$ cat config.mk
export PLATFORM = asap7
export DESIGN_NAME = demux_1to16_collect
export DESIGN_NICKNAME = d
export VERILOG_FILES = /design/src/rtl/demux_1to16_collect.sv
export SDC_FILE = /design/constraint.sdc
export NUM_CORES = 1
export LEC_CHECK = 0
export BUFFER_PORTS_ARGS = -buffer_cell BUFx4_ASAP7_75t_R
export CORE_MARGIN = 1
export CORE_UTILIZATION = 51
export CORNER = TC
export CTS_CLUSTER_SIZE = 20
export DETAILED_ROUTE_END_ITERATION = 7
export PLACE_DENSITY = 0.77
export SYNTH_ARGS = -nofsm -noshare
export SYNTH_HDL_FRONTEND = slang
export SYNTH_SLANG_ARGS = --single-unit
export TNS_END_PERCENT = 100
$ cat constraint.sdc
# times in ps, capacitances in fF
create_clock -name clk -period 235 [get_ports clk]
set_input_delay 58.75 -clock clk [delete_from_list [all_inputs] [get_ports clk]]
set_output_delay 58.75 -clock clk [all_outputs]
set_load 1 [all_outputs]
$ cat src/rtl/demux_1to16_collect.sv
// Serial-to-parallel collector: steers accepted bits into a 16-bit word.
// Define DEMUX_COLLECT_MSB_FIRST_EN to fill from bit 15 down to bit 0.
module demux_1to16_collect (
    input  logic        clk,
    input  logic        rst,
    input  logic        in_valid,
    input  logic        in_data,
    input  logic        clear,
    output logic [3:0]  sel,
    output logic [3:0]  isel,
    output logic        busy,
    output logic [15:0] out_data,
    output logic        out_valid
);

`ifdef DEMUX_COLLECT_MSB_FIRST_EN
    localparam logic [3:0] START_POS = 4'hF;
    localparam logic [3:0] FINAL_POS = 4'h0;
    localparam logic [3:0] STEP      = 4'hF;
`else
    localparam logic [3:0] START_POS = 4'h0;
    localparam logic [3:0] FINAL_POS = 4'hF;
    localparam logic [3:0] STEP      = 4'h1;
`endif

    logic [3:0]  pos_q;
    logic [15:0] asm_q;
    logic [15:0] merged;

    always_comb begin
        merged         = asm_q;
        merged[pos_q]  = in_data;
    end

    // Position wraps naturally through 4-bit modular add in both directions
    always_ff @(posedge clk) begin
        if (rst) begin
            pos_q     <= START_POS;
            asm_q     <= 16'h0000;
            out_data  <= 16'h0000;
            out_valid <= 1'b0;
        end else begin
            out_valid <= 1'b0;
            if (clear) begin
                pos_q <= START_POS;
                asm_q <= 16'h0000;
            end else if (in_valid) begin
                pos_q <= pos_q + STEP;
                if (pos_q == FINAL_POS) begin
                    out_data  <= merged;
                    out_valid <= 1'b1;
                    asm_q     <= 16'h0000;
                end else begin
                    asm_q <= merged;
                end
            end
        end
    end

    assign sel  = pos_q;
    assign isel = ~pos_q;
    assign busy = (pos_q != START_POS);

endmodule

* After elaboration in Yosys (flattened, before gate mapping)
Index checks and enable logic that the tools add are counted.
Word-level totals: register bits 37, bits in latches 0, bits in writable memories 0, memory bits (read-only) 0, input bits 5, output and inout port bits 26, logic and storage cells 21, memories 0
Cells by class: add/subtract/negate cells 1, $mul 0, divide/modulo/power cells 0, magnitude comparators 2, eq/ne operators 1, shifts and indexed selects 0, multiplexer cells 5, bitwise operators 3, reduce and logical (&&, ||, !) cells 5
Operators with widths (number):
- 16-bit bitwise mux | 1
- 16-bit 2-to-1 mux | 1
- 4-bit by 5-bit less-than comparator with 1-bit output (second input constant) | 1
- 4-bit by 1-bit adder with 4-bit output (second input constant) | 1
- 1-bit demux with 4-bit select | 1
- 4-bit == test (second input constant) | 1
- 4-bit by 1-bit >= comparator with 1-bit output (second input constant) | 1
- 4-bit NOT | 1
- 4-bit nonzero test | 1
- 3-bit AND reduction | 1
- 3-bit OR reduction | 1
- 1-bit 2-to-1 mux | 2
- 1-bit NOT | 2
- 2-bit OR reduction | 1
- 1-bit logical AND | 1

* Depth between registers and ports, before layout
Gate-level depths: netlist of run 1.
depth in word-level cells 6, mapped depth 6, mapped depth without buffers 4

* Worst setup path after synthesis of run 1
No wires, ideal clock.
kind flip-flop to flip-flop, start reg pos_q[2] (netlist: sel[2]), end reg out_data[0], arrival 224.0 ps, setup slack -9.1 ps, stages on the path, launching flop included 6, buffers on the path 2, period minus slack after synthesis 244.1 ps, cells stage by stage DFFHQNx1 BUFx2 OR4x2 BUFx6f NAND2x1 OA211x2
On the way: longest elaborated chain between the ends 5, elaborated cells on any way between the ends 8, classes of those cells order compare (2); eq/ne (1); mux (3); reduce/logical (2)
RTL lines:
- from (decl) | RTL line 26 | logic [3:0] pos_q;
- from (signal assigned) | RTL line 48 | pos_q <= pos_q + STEP;
- 4-bit by 5-bit less-than comparator with 1-bit output (implied by the code) or 4-bit by 1-bit >= comparator with 1-bit output (tied branches) | RTL line 32 | merged[pos_q] = in_data;
- 1-bit logical AND (implied by the code) | RTL line 32
- 1-bit 2-to-1 mux (implied by the code) | RTL line 32
- 1-bit demux with 4-bit select | RTL line 32
- 16-bit bitwise mux | RTL line 32
- to (signal assigned) | RTL line 50 | out_data <= merged;
- to (decl) | RTL line 12 | output logic [15:0] out_data,
Several ways; a longest one is shown, not always the timed one. A chain may end at the register's enable or synchronous reset.

* Worst setup path after layout of run 1
start reg pos_q[1] (netlist: sel[1]), end reg asm_q[1]
On the way: longest elaborated chain between the ends 6, elaborated cells on any way between the ends 8, classes of those cells order compare (2); eq/ne (1); mux (4); reduce/logical (1)
RTL lines:
- 4-bit by 5-bit less-than comparator with 1-bit output (implied by the code) or 4-bit by 1-bit >= comparator with 1-bit output (tied branches) | RTL line 32
- 1-bit logical AND (implied by the code) | RTL line 32
- 1-bit 2-to-1 mux (implied by the code) | RTL line 32
- 1-bit demux with 4-bit select | RTL line 32
- 16-bit bitwise mux | RTL line 32
- 16-bit 2-to-1 mux (*) | RTL line 49 | if (pos_q == FINAL_POS) begin
- to (signal assigned) | RTL line 54 | asm_q <= merged;
- to (decl) | RTL line 27 | logic [15:0] asm_q;
Mark *: on every way between the ends. The rest lies on a longest branch, timed or not.

==> results of run 1 <==
[logic make-up (layout without fill, tap and decap cells)]
family                 after synthesis  after routing  synth area share [%]
and+or+nand+nor                     64             64                  24.2
buffers and inverters               58            124                  13.4
AOI/OAI and AO/OA                   49             49                  20.9
DFF                                 36             36                  41.5
[stage by stage]
step                      total power [W]  hold WS, ps
final                            0.000308         50.1
after global routing             0.000315         47.1
after CTS                        0.000307         50.2
after detailed placement         0.000209         68.2
after global placement           0.000209         67.8
after floorplan                  0.000202         65.5
[placed cells by master, fill, tap and decap left out, drive strengths merged, types with 6 or more instances in the layout]
cell / n
BUF: 85
INV: 39
DFFHQN: 36
NAND2: 21
OA211: 16
AO32: 15
OR4: 14
AO21: 12
AND4: 11
OA21: 6
[routing by layer]
layer	share of wire, %	track usage (%)	vias up
M7	0	0	-
M6	0	0	0
M5	2.1	2.51	0
M4	14	3.80	19
M3	49	18.5	196
M2	34	18.4	1137
M1	-	-	862
[registers in the layout (all words and copies together), names as in the netlist]
name / cells
sel: 4
asm_q: 15
out_data: 16
out_valid: 1
[report_power, final]
group | internal [W] | switching, W | leakage (nW)
Sequential | 0.000181 | 0.000000407 | 7.93
Clock | 0.0000436 | 0.0000565 | 0.716
Combinational | 0.0000129 | 0.0000140 | 33.8
[worst register-to-register path, delay by kind of cell, from the launching register on]
kind	cells	stage delay, ps
buffers and inverters	4	87
AOI/OAI and AO/OA	1	30
and+or+nand+nor	3	72
DFF	1	63
[what timing repair did]
action,in CTS,in global routing
gates cloned,2,2
resized for setup,33,20
pin swaps,2,2
endpoints found under the setup margin,25,42
setup buffers,20,12
[path summary, 6_finish.rpt]
kind              slack (ps)        end  startpoint  cells past startpoint
hold / removal            50  out_valid    in_valid                      3
setup / recovery         -28   asm_q[1]      sel[1]                      8
setup reg to reg         -28   asm_q[1]      sel[1]                      8
hold reg to reg           68   asm_q[6]    asm_q[6]                      2
[area by class of cell]
cell class / instances / share of cell area [%]
sequential: 36 / 30.5
clock buffer: 7 / 1.86
timing repair buffer: 78 / 24.5
tap: 50 / 4.23
inverter: 39 / 5.63
multi-input combinational: 113 / 33.3
[cells in the mapped netlist, drive strengths merged]
cell    count  area, µm²
OA211      16       1.87
AND3        4      0.350
AND5        5      0.583
AO32       15       1.75
AND4       11       1.12
NOR2        4      0.350
INV        39       1.74
OR4        14       1.44
OA21        6      0.612
NAND2      21       1.84
OR3         5      0.437
BUF        19       1.66
DFFHQN     36       10.5
AO21       12       1.05
==> impl_metrics.json, run 1 <==
{
  "outcome": "complete, but fails checks",
  "failed_checks": "setup timing",
  "port-buffer-count": 30,
  "max-cap-violations": 0,
  "first_pass_iters": 2,
  "timing.final.hold_violations": 0,
  "final-max-slew-violation-count": 0,
  "worst-setup-path-type": "flop to flop",
  "die-area_um2": 81.8,
  "detail_route.vias_per_cell": 6.85,
  "finalSetupViolCount": 38,
  "fp.dieH_um": 9.04,
  "remaining_design_rule_violation_count": 0,
  "final.setup.worst_slack_ps": -28.3,
  "cts_tree": "done",
  "p_leak_nw": 42.5,
  "min-delay-path-class": "input port to flop",
  "global_route_wire_length_before_repair_um": 905,
  "seq_area_um2": 10.5,
  "dpl_cell_area_um2": 29.6,
  "nFillCells": 228,
  "p_per_area_nw_per_um2": 8940,
  "cp_top_family": "buffers and inverters",
  "avgRoutedWirePerCell_um": 1.80,
  "number_of_rows_created_at_floorplan": 25,
  "floorplan.initialDensity_pct": 53.8,
  "vias_in_the_first_global_route": 1971,
  "route.vias.total": 2214,
  "cp-end-kind": "flop",
  "finalSetupTns_ps": -912,
  "ctsLongestPathBuffers": 2,
  "grt_setup_unrepaired": "true",
  "path_max_fanout": 15,
  "m3RoutedLength_um": 284,
  "ioPinCount": 31,
  "fraction_of_the_yosys_area_taken_by_sequential_cells_pct": 41.5,
  "worst-slew-pin-transition_ps": 96.1,
  "clock-root-buffer": "BUFx2_ASAP7_75t_R",
  "pre_cts_slack_ps": -7.18,
  "placeable_core_region_um2": 47.0,
  "synth.ff_latch_count": 36,
  "cts_hold_buf": 0,
  "clock.fmax_mhz": 3800,
  "gp_congestion": 0.530,
  "ys_warn_count": 1,
  "insertedDiodeCount": 0,
  "routed-wl-m4_um": 82,
  "worst_slew_margin_rel_pct": 70.0,
  "drive_above_1_share_pct": 41.8,
  "hpwlAfterDp_um": 337,
  "cp-start-kind": "flop",
  "route.final.wire_length_um": 580,
  "grt_start_max_net_pins": 21,
  "drt-m2-wl_um": 200,
  "clock_latency_ps": 52,
  "global_route.overflow_total": 0,
  "synthesis.nets": 212,
  "die_w_um": 9.04,
  "maximum_single_stage_delay_on_the_critical_path_ps": 63,
  "critical_path.slowest_cell": "DFFHQNx1_ASAP7_75t_R",
  "stdcell_count": 323,
  "clock_tree.htree_level_count": 2,
  "timing.critical_path.arrival_ps": 303,
  "place.detailed.instances": 283,
  "critical_path_cell_by_cell": "BUFx6f, BUFx3, BUFx3, NOR2x1, NAND2x1, AND3x1, BUFx6f, AO32x1",
  "grt_use_total_pct": 8.92,
  "netlist_area_pre_place_um2": 25.3,
  "post-route-cell-area_um2": 34.5,
  "final.period_utilization_pct": 112,
  "fin_nets": 278,
  "worst_ir_drop_vdd_mv": 2.25,
  "sinks_on_clock_net": 36,
  "clock_buffer_count_from_cts": 5,
  "yosys.cell_types.count": 18,
  "worst_setup_hold_path_clk_slew_ps": 33,
  "area_growth_syn_to_layout_pct": 36.2,
  "cp.required_ps": 275,
  "path_buf_inv": 4,
  "utilization_pct": 73.3,
  "clock-skew-final_ps": 5.02,
  "postSynthCellCount": 207,
  "post-route-min-period_ps": 263,
  "drtAntennaViolNets": 0,
  "post_synth.cell_area_avg_um2": 0.122,
  "drtIter0Drc": 51,
  "multiInputGateArea_um2": 11.5
}
Power figures use the tool's default switching activity.
==> run 2: changes to the inputs <==
--- a/config.mk
+++ b/config.mk
@@ -5,13 +5,14 @@
 export SDC_FILE = /design/constraint.sdc
 export NUM_CORES = 1
 export LEC_CHECK = 0
+export ABC_AREA = 0
 export BUFFER_PORTS_ARGS = -buffer_cell BUFx4_ASAP7_75t_R
 export CORE_MARGIN = 1
 export CORE_UTILIZATION = 51
 export CORNER = TC
 export CTS_CLUSTER_SIZE = 20
 export DETAILED_ROUTE_END_ITERATION = 7
-export PLACE_DENSITY = 0.77
+export PLACE_DENSITY = 0.88
 export SYNTH_ARGS = -nofsm -noshare
 export SYNTH_HDL_FRONTEND = slang
 export SYNTH_SLANG_ARGS = --single-unit
==> constraint.sdc (replaced) <==
# times in ps, capacitances in fF
create_clock -name clk -period 235 [get_ports clk]
set_input_delay 11.75 -clock clk [delete_from_list [all_inputs] [get_ports clk]]
set_output_delay 11.75 -clock clk [all_outputs]
set_load 1 [all_outputs]
==> impl_metrics.json, run 2 (synthesis gave the netlist of run 1 again) <==
{
  "outcome": "complete, but fails checks",
  "failed_checks": "setup timing",
  "drive_above_1_share_pct": 34.4,
  "route.final.wire_length_um": 479,
  "sinks_on_clock_net": 36,
  "drtIter0Drc": 97,
  "p_leak_nw": 34.1,
  "worst_slew_margin_rel_pct": 72.0,
  "final.period_utilization_pct": 104,
  "clock-skew-final_ps": 3.70,
  "cp.required_ps": 275,
  "highest_count_cells_in_the_layout_ignoring_fill_and_taps": "DFFHQNx1_ASAP7_75t_R, INVx1_ASAP7_75t_R, BUFx4_ASAP7_75t_R",
  "mostFrequentLayoutCell": "DFFHQNx1_ASAP7_75t_R",
  "number_of_flip_flops_in_the_largest_register": 16,
  "cp_top_family": "simple AND/OR/NAND/NOR gates",
  "place.detailed.instances": 280,
  "fin_nets": 248,
  "timing.final.hold_violations": 0,
  "final-max-slew-violation-count": 0,
  "worst_ir_drop_vdd_mv": 2.32,
  "total_power_w": 0.000307,
  "drtAntennaViolNets": 0,
  "min-delay-path-class": "input port to flop",
  "ioPinCount": 31,
  "max-cap-violations": 0,
  "grt_use_total_pct": 7.82,
  "finalSetupViolCount": 16,
  "clock-root-buffer": "BUFx2_ASAP7_75t_R",
  "path_buf_inv": 1,
  "detail_route.vias_per_cell": 6.62,
  "p_per_area_nw_per_um2": 9870,
  "worst-slew-pin-transition_ps": 89.5,
  "timing.critical_path.arrival_ps": 286,
  "post-route-min-period_ps": 245,
  "insertedDiodeCount": 0,
  "port-buffer-count": 30,
  "die-area_um2": 81.8,
  "worst-setup-path-type": "flop to flop",
  "clock_latency_ps": 52,
  "stdcell_count": 294,
  "placeable_core_region_um2": 47.0,
  "cp-start-kind": "flop",
  "global_route.overflow_total": 0,
  "die_w_um": 9.04,
  "remaining_design_rule_violation_count": 0,
  "floorplan.initialDensity_pct": 53.8,
  "worst_setup_hold_path_clk_slew_ps": 33,
  "fp.dieH_um": 9.04,
  "number_of_rows_created_at_floorplan": 25,
  "avgRoutedWirePerCell_um": 1.63,
  "cts_tree": "done",
  "critical_path.slowest_cell": "DFFHQNx1_ASAP7_75t_R",
  "area_growth_syn_to_layout_pct": 22.8,
  "clock_buffer_count_from_cts": 5,
  "vias_in_the_first_global_route": 1806,
  "max_flop_register": "out_data",
  "cp-end-kind": "flop",
  "first_pass_iters": 4,
  "clock.fmax_mhz": 4080,
  "route.vias.total": 1945,
  "path_max_fanout": 12,
  "critical_path_cell_by_cell": "OR3x1, OR4x2, BUFx6f, NAND2x1, OA211x2",
  "gp_congestion": 0.517,
  "grt_start_max_net_pins": 23,
  "clock_tree.htree_level_count": 2,
  "maximum_single_stage_delay_on_the_critical_path_ps": 68,
  "grt_setup_unrepaired": "true",
  "global_route_wire_length_before_repair_um": 804,
  "hpwlAfterDp_um": 319,
  "ctsLongestPathBuffers": 2,
  "final.setup.worst_slack_ps": -10.4,
  "finalSetupTns_ps": -116
}
==> run 2: final timing paths <==
kind	from	endpoint	slack [ps]	cells after the start
worst max-delay path	sel[3]	out_data[11]	-10	5
worst min-delay path	in_valid	out_valid	5	3
worst max register to register	sel[3]	out_data[11]	-10	5
worst min register to register	asm_q[6]	asm_q[6]	67	2
==> run 2: where the power goes <==
group / internal, W / switching [W] / leakage (nW)
registers: 0.000180 / 0.000000437 / 7.88
logic: 0.00000820 / 0.0000123 / 25.4
clock network: 0.0000453 / 0.0000598 / 0.793
total: 0.000234 / 0.0000726 / 34.1
==> run 2: metal layers <==
layer / wire length, µm / up-vias / track usage [%]
M1: - / 803 / -
M5: 11 / 0 / 2.45
M7: 0 / - / 0
M4: 52 / 19 / 3.54
M3: 243 / 128 / 15.4
M2: 172 / 995 / 16.8
M6: 0 / 0 / 0
==> run 2: what timing repair did <==
action | 4_1_cts | 5_1_grt
hold buffers | 1 | 0
resized for setup | 14 | 7
setup buffers | 2 | 1
endpoints found under the setup margin | 26 | 24
cloned | 2 | 0
hold endpoints to repair | 2 | 0
pin swaps | 1 | 0
==> run 2: cell type report <==
cell class              instances  area, µm²
clock inverters                 1     0.0729
fillers                       242       16.0
multi-input cells             113       11.5
clock buffers                   7      0.642
repair buffers                 48       5.07
flip-flops and latches         36       10.5
well taps                      50       1.46
inverters                      39       1.79
==> run 2: worst min-delay path, stage by stage <==
cell	delay (ps)
BUFx2_ASAP7_75t_R	15
BUFx4_ASAP7_75t_R	27
AND5x1_ASAP7_75t_R	22
==> run 2: stage by stage <==
stage	utilization, %	area [µm²]	setup slack [ps]	hold slack (ps)
after floorplan	-	25.3	-7.69	18.5
after global placement	62.2	29.3	-16.6	48.5
after detailed placement	62.2	29.3	-22.4	49.0
after CTS	65.2	30.7	-4.16	3.91
after global routing	66.0	31.1	-12.3	0.904
final	66.0	31.1	-10.4	4.88
==> run 3: changes to the inputs <==
--- a/config.mk
+++ b/config.mk
@@ -6,12 +6,12 @@
 export NUM_CORES = 1
 export LEC_CHECK = 0
 export ABC_AREA = 0
-export BUFFER_PORTS_ARGS = -buffer_cell BUFx4_ASAP7_75t_R
 export CORE_MARGIN = 1
-export CORE_UTILIZATION = 51
+export CORE_UTILIZATION = 56
 export CORNER = TC
 export CTS_CLUSTER_SIZE = 20
 export DETAILED_ROUTE_END_ITERATION = 7
+export DONT_BUFFER_PORTS = 1
 export PLACE_DENSITY = 0.88
 export SYNTH_ARGS = -nofsm -noshare
 export SYNTH_HDL_FRONTEND = slang
==> impl_metrics.json, run 3 (synthesis gave the netlist of run 1 again) <==
{
  "pre_cts_slack_ps": 0.344,
  "clock_buffer_count_from_cts": 5,
  "cp-start-kind": "flop",
  "globalRoute.busiestLayer": "M2",
  "grt_util_m2_pct": 16.8,
  "hpwlAfterDp_um": 319,
  "vias_in_the_first_global_route": 1818,
  "p_per_area_nw_per_um2": 10300,
  "floorplan.initialDensity_pct": 58.8,
  "timing.critical_path.arrival_ps": 279,
  "final.setup.worst_slack_ps": -4.27,
  "remaining_design_rule_violation_count": 0,
  "insertedDiodeCount": 0,
  "grt_setup_unrepaired": "true",
  "intPower_w": 0.000226,
  "r2r-start": "sel[3]",
  "clock-skew-final_ps": 5.57,
  "drtAntennaViolNets": 0,
  "r2r.worst_path.cells": 5,
  "global_route_wire_length_before_repair_um": 801,
  "worst_setup_hold_path_clk_slew_ps": 34,
  "min-delay-path-class": "input port to flop",
  "critical_path.startpoint": "sel[3]",
  "first_pass_iters": 3,
  "clock.fmax_mhz": 4180,
  "area_growth_syn_to_layout_pct": 13.8,
  "seqPwrFrac_pct": 61.2,
  "utilization_pct": 66.9,
  "placeable_core_region_um2": 43.0,
  "power_frac_clock_pct": 32.2,
  "grt_util_m4_pct": 3.49,
  "outcome": "complete, but fails checks",
  "hold-path-cell-count": 3,
  "detail_route.vias_per_cell": 7.26,
  "worst_ir_drop_vdd_mv": 2.45,
  "cp.required_ps": 275,
  "drive_above_1_share_pct": 29.5,
  "highest_count_cells_in_the_layout_ignoring_fill_and_taps": "DFFHQNx1_ASAP7_75t_R, INVx1_ASAP7_75t_R, NAND2x1_ASAP7_75t_R",
  "die_w_um": 8.72,
  "worst_slew_margin_rel_pct": 71.3,
  "crit_path_end": "out_data[5]",
  "port-buffer-count": 0,
  "globalRoutem3Util_pct": 16.3,
  "fin_nets": 228,
  "clock_tree.htree_level_count": 2,
  "gp_congestion": 0.512,
  "p_leak_nw": 29.0,
  "ctsLongestPathBuffers": 2,
  "max_flop_register": "out_data",
  "avgRoutedWirePerCell_um": 1.81,
  "max-cap-violations": 0,
  "post-route-cell-area_um2": 28.8,
  "number_of_rows_created_at_floorplan": 24,
  "ioPinCount": 31,
  "dpl_cell_area_um2": 26.9,
  "route.final.wire_length_um": 493,
  "route.vias.total": 1975,
  "combinationalPowerShare_pct": 6.6,
  "timing.final.hold_violations": 0,
  "clock_latency_ps": 53,
  "grt_use_total_pct": 8.11,
  "post-route-min-period_ps": 239,
  "final-max-slew-violation-count": 0,
  "global_route.overflow_total": 0,
  "fp.dieH_um": 8.72,
  "cts_tree": "done",
  "cp-end-kind": "flop",
  "nFillCells": 226,
  "worst-slew-pin-transition_ps": 91.9,
  "swShare_pct": 23.6,
  "drtIter0Drc": 48,
  "finalSetupViolCount": 14,
  "r2r_end": "out_data[5]",
  "final.period_utilization_pct": 102,
  "worst_hold_startpoint": "in_data",
  "path_max_fanout": 12,
  "sinks_on_clock_net": 36,
  "finalSetupTns_ps": -40.4,
  "clock-root-buffer": "BUFx2_ASAP7_75t_R",
  "grt_start_max_net_pins": 21,
  "die-area_um2": 76.1,
  "failed_checks": "setup timing",
  "number_of_flip_flops_in_the_largest_register": 16,
  "total_switching_power_w": 0.0000699,
  "reg2reg_setup_slack_ps": -4,
  "mostFrequentLayoutCell": "DFFHQNx1_ASAP7_75t_R",
  "worst-setup-path-type": "flop to flop"
}
## run 3: per-stage QoR
step	hold WS [ps]	cells	power [W]
global route	0.379	272	0.000303
floorplan	18.5	207	0.000202
finish	1.47	272	0.000296
global placement	19.7	253	0.000204
CTS	0.141	269	0.000295
detailed placement	19.2	253	0.000205
## run 3: routing by layer
layer | share of wire, % | wire [µm]
M2 | 36 | 176
M3 | 49 | 242
M4 | 11 | 56
M5 | 3.4 | 17
M6 | 0 | 0
M7 | 0 | 0
## run 3: cell type report
class / instances / area [µm²] / share of cell area [%]
timing repair buffer: 28 / 2.96 / 10.3
sequential: 36 / 10.5 / 36.5
clock buffer: 8 / 0.627 / 2.18
tap: 48 / 1.40 / 4.86
inverter: 39 / 1.76 / 6.13
multi-input combinational: 113 / 11.5 / 40.1
## run 3: worst min-delay path by stage
stage                endpoint
floorplan           out_valid
global route        asm_q[12]
finish              asm_q[12]
detailed placement  out_valid
CTS                    sel[3]
global placement    out_valid
## run 3: power groups by stage
| stage | Sequential, W | Combinational (W) | Clock, W |
|---|---|---|---|
| after floorplan | 0.000189 | 0.0000130 | 0 |
| after global placement | 0.000189 | 0.0000155 | 0 |
| final | 0.000181 | 0.0000197 | 0.0000952 |
| after detailed placement | 0.000189 | 0.0000155 | 0 |
| after global routing | 0.000181 | 0.0000205 | 0.000102 |
| after CTS | 0.000181 | 0.0000186 | 0.0000957 |
## run 3: timing repair
action | CTS | global route
setup endpoints to repair | 19 | 29
setup buffers | 1 | 1
hold buffers | 7 | 2
pin swaps | 0 | 7
resized for setup | 6 | 5
hold endpoints to repair | 22 | 3
## run 3: critical path, cell delays in order, from the launching register on
cell                  delay, ps
DFFHQNx1_ASAP7_75t_R         63
OR3x1_ASAP7_75t_R            36
OR4x2_ASAP7_75t_R            55
BUFx6f_ASAP7_75t_R           27
NAND2x1_ASAP7_75t_R          13
OA211x2_ASAP7_75t_R          28
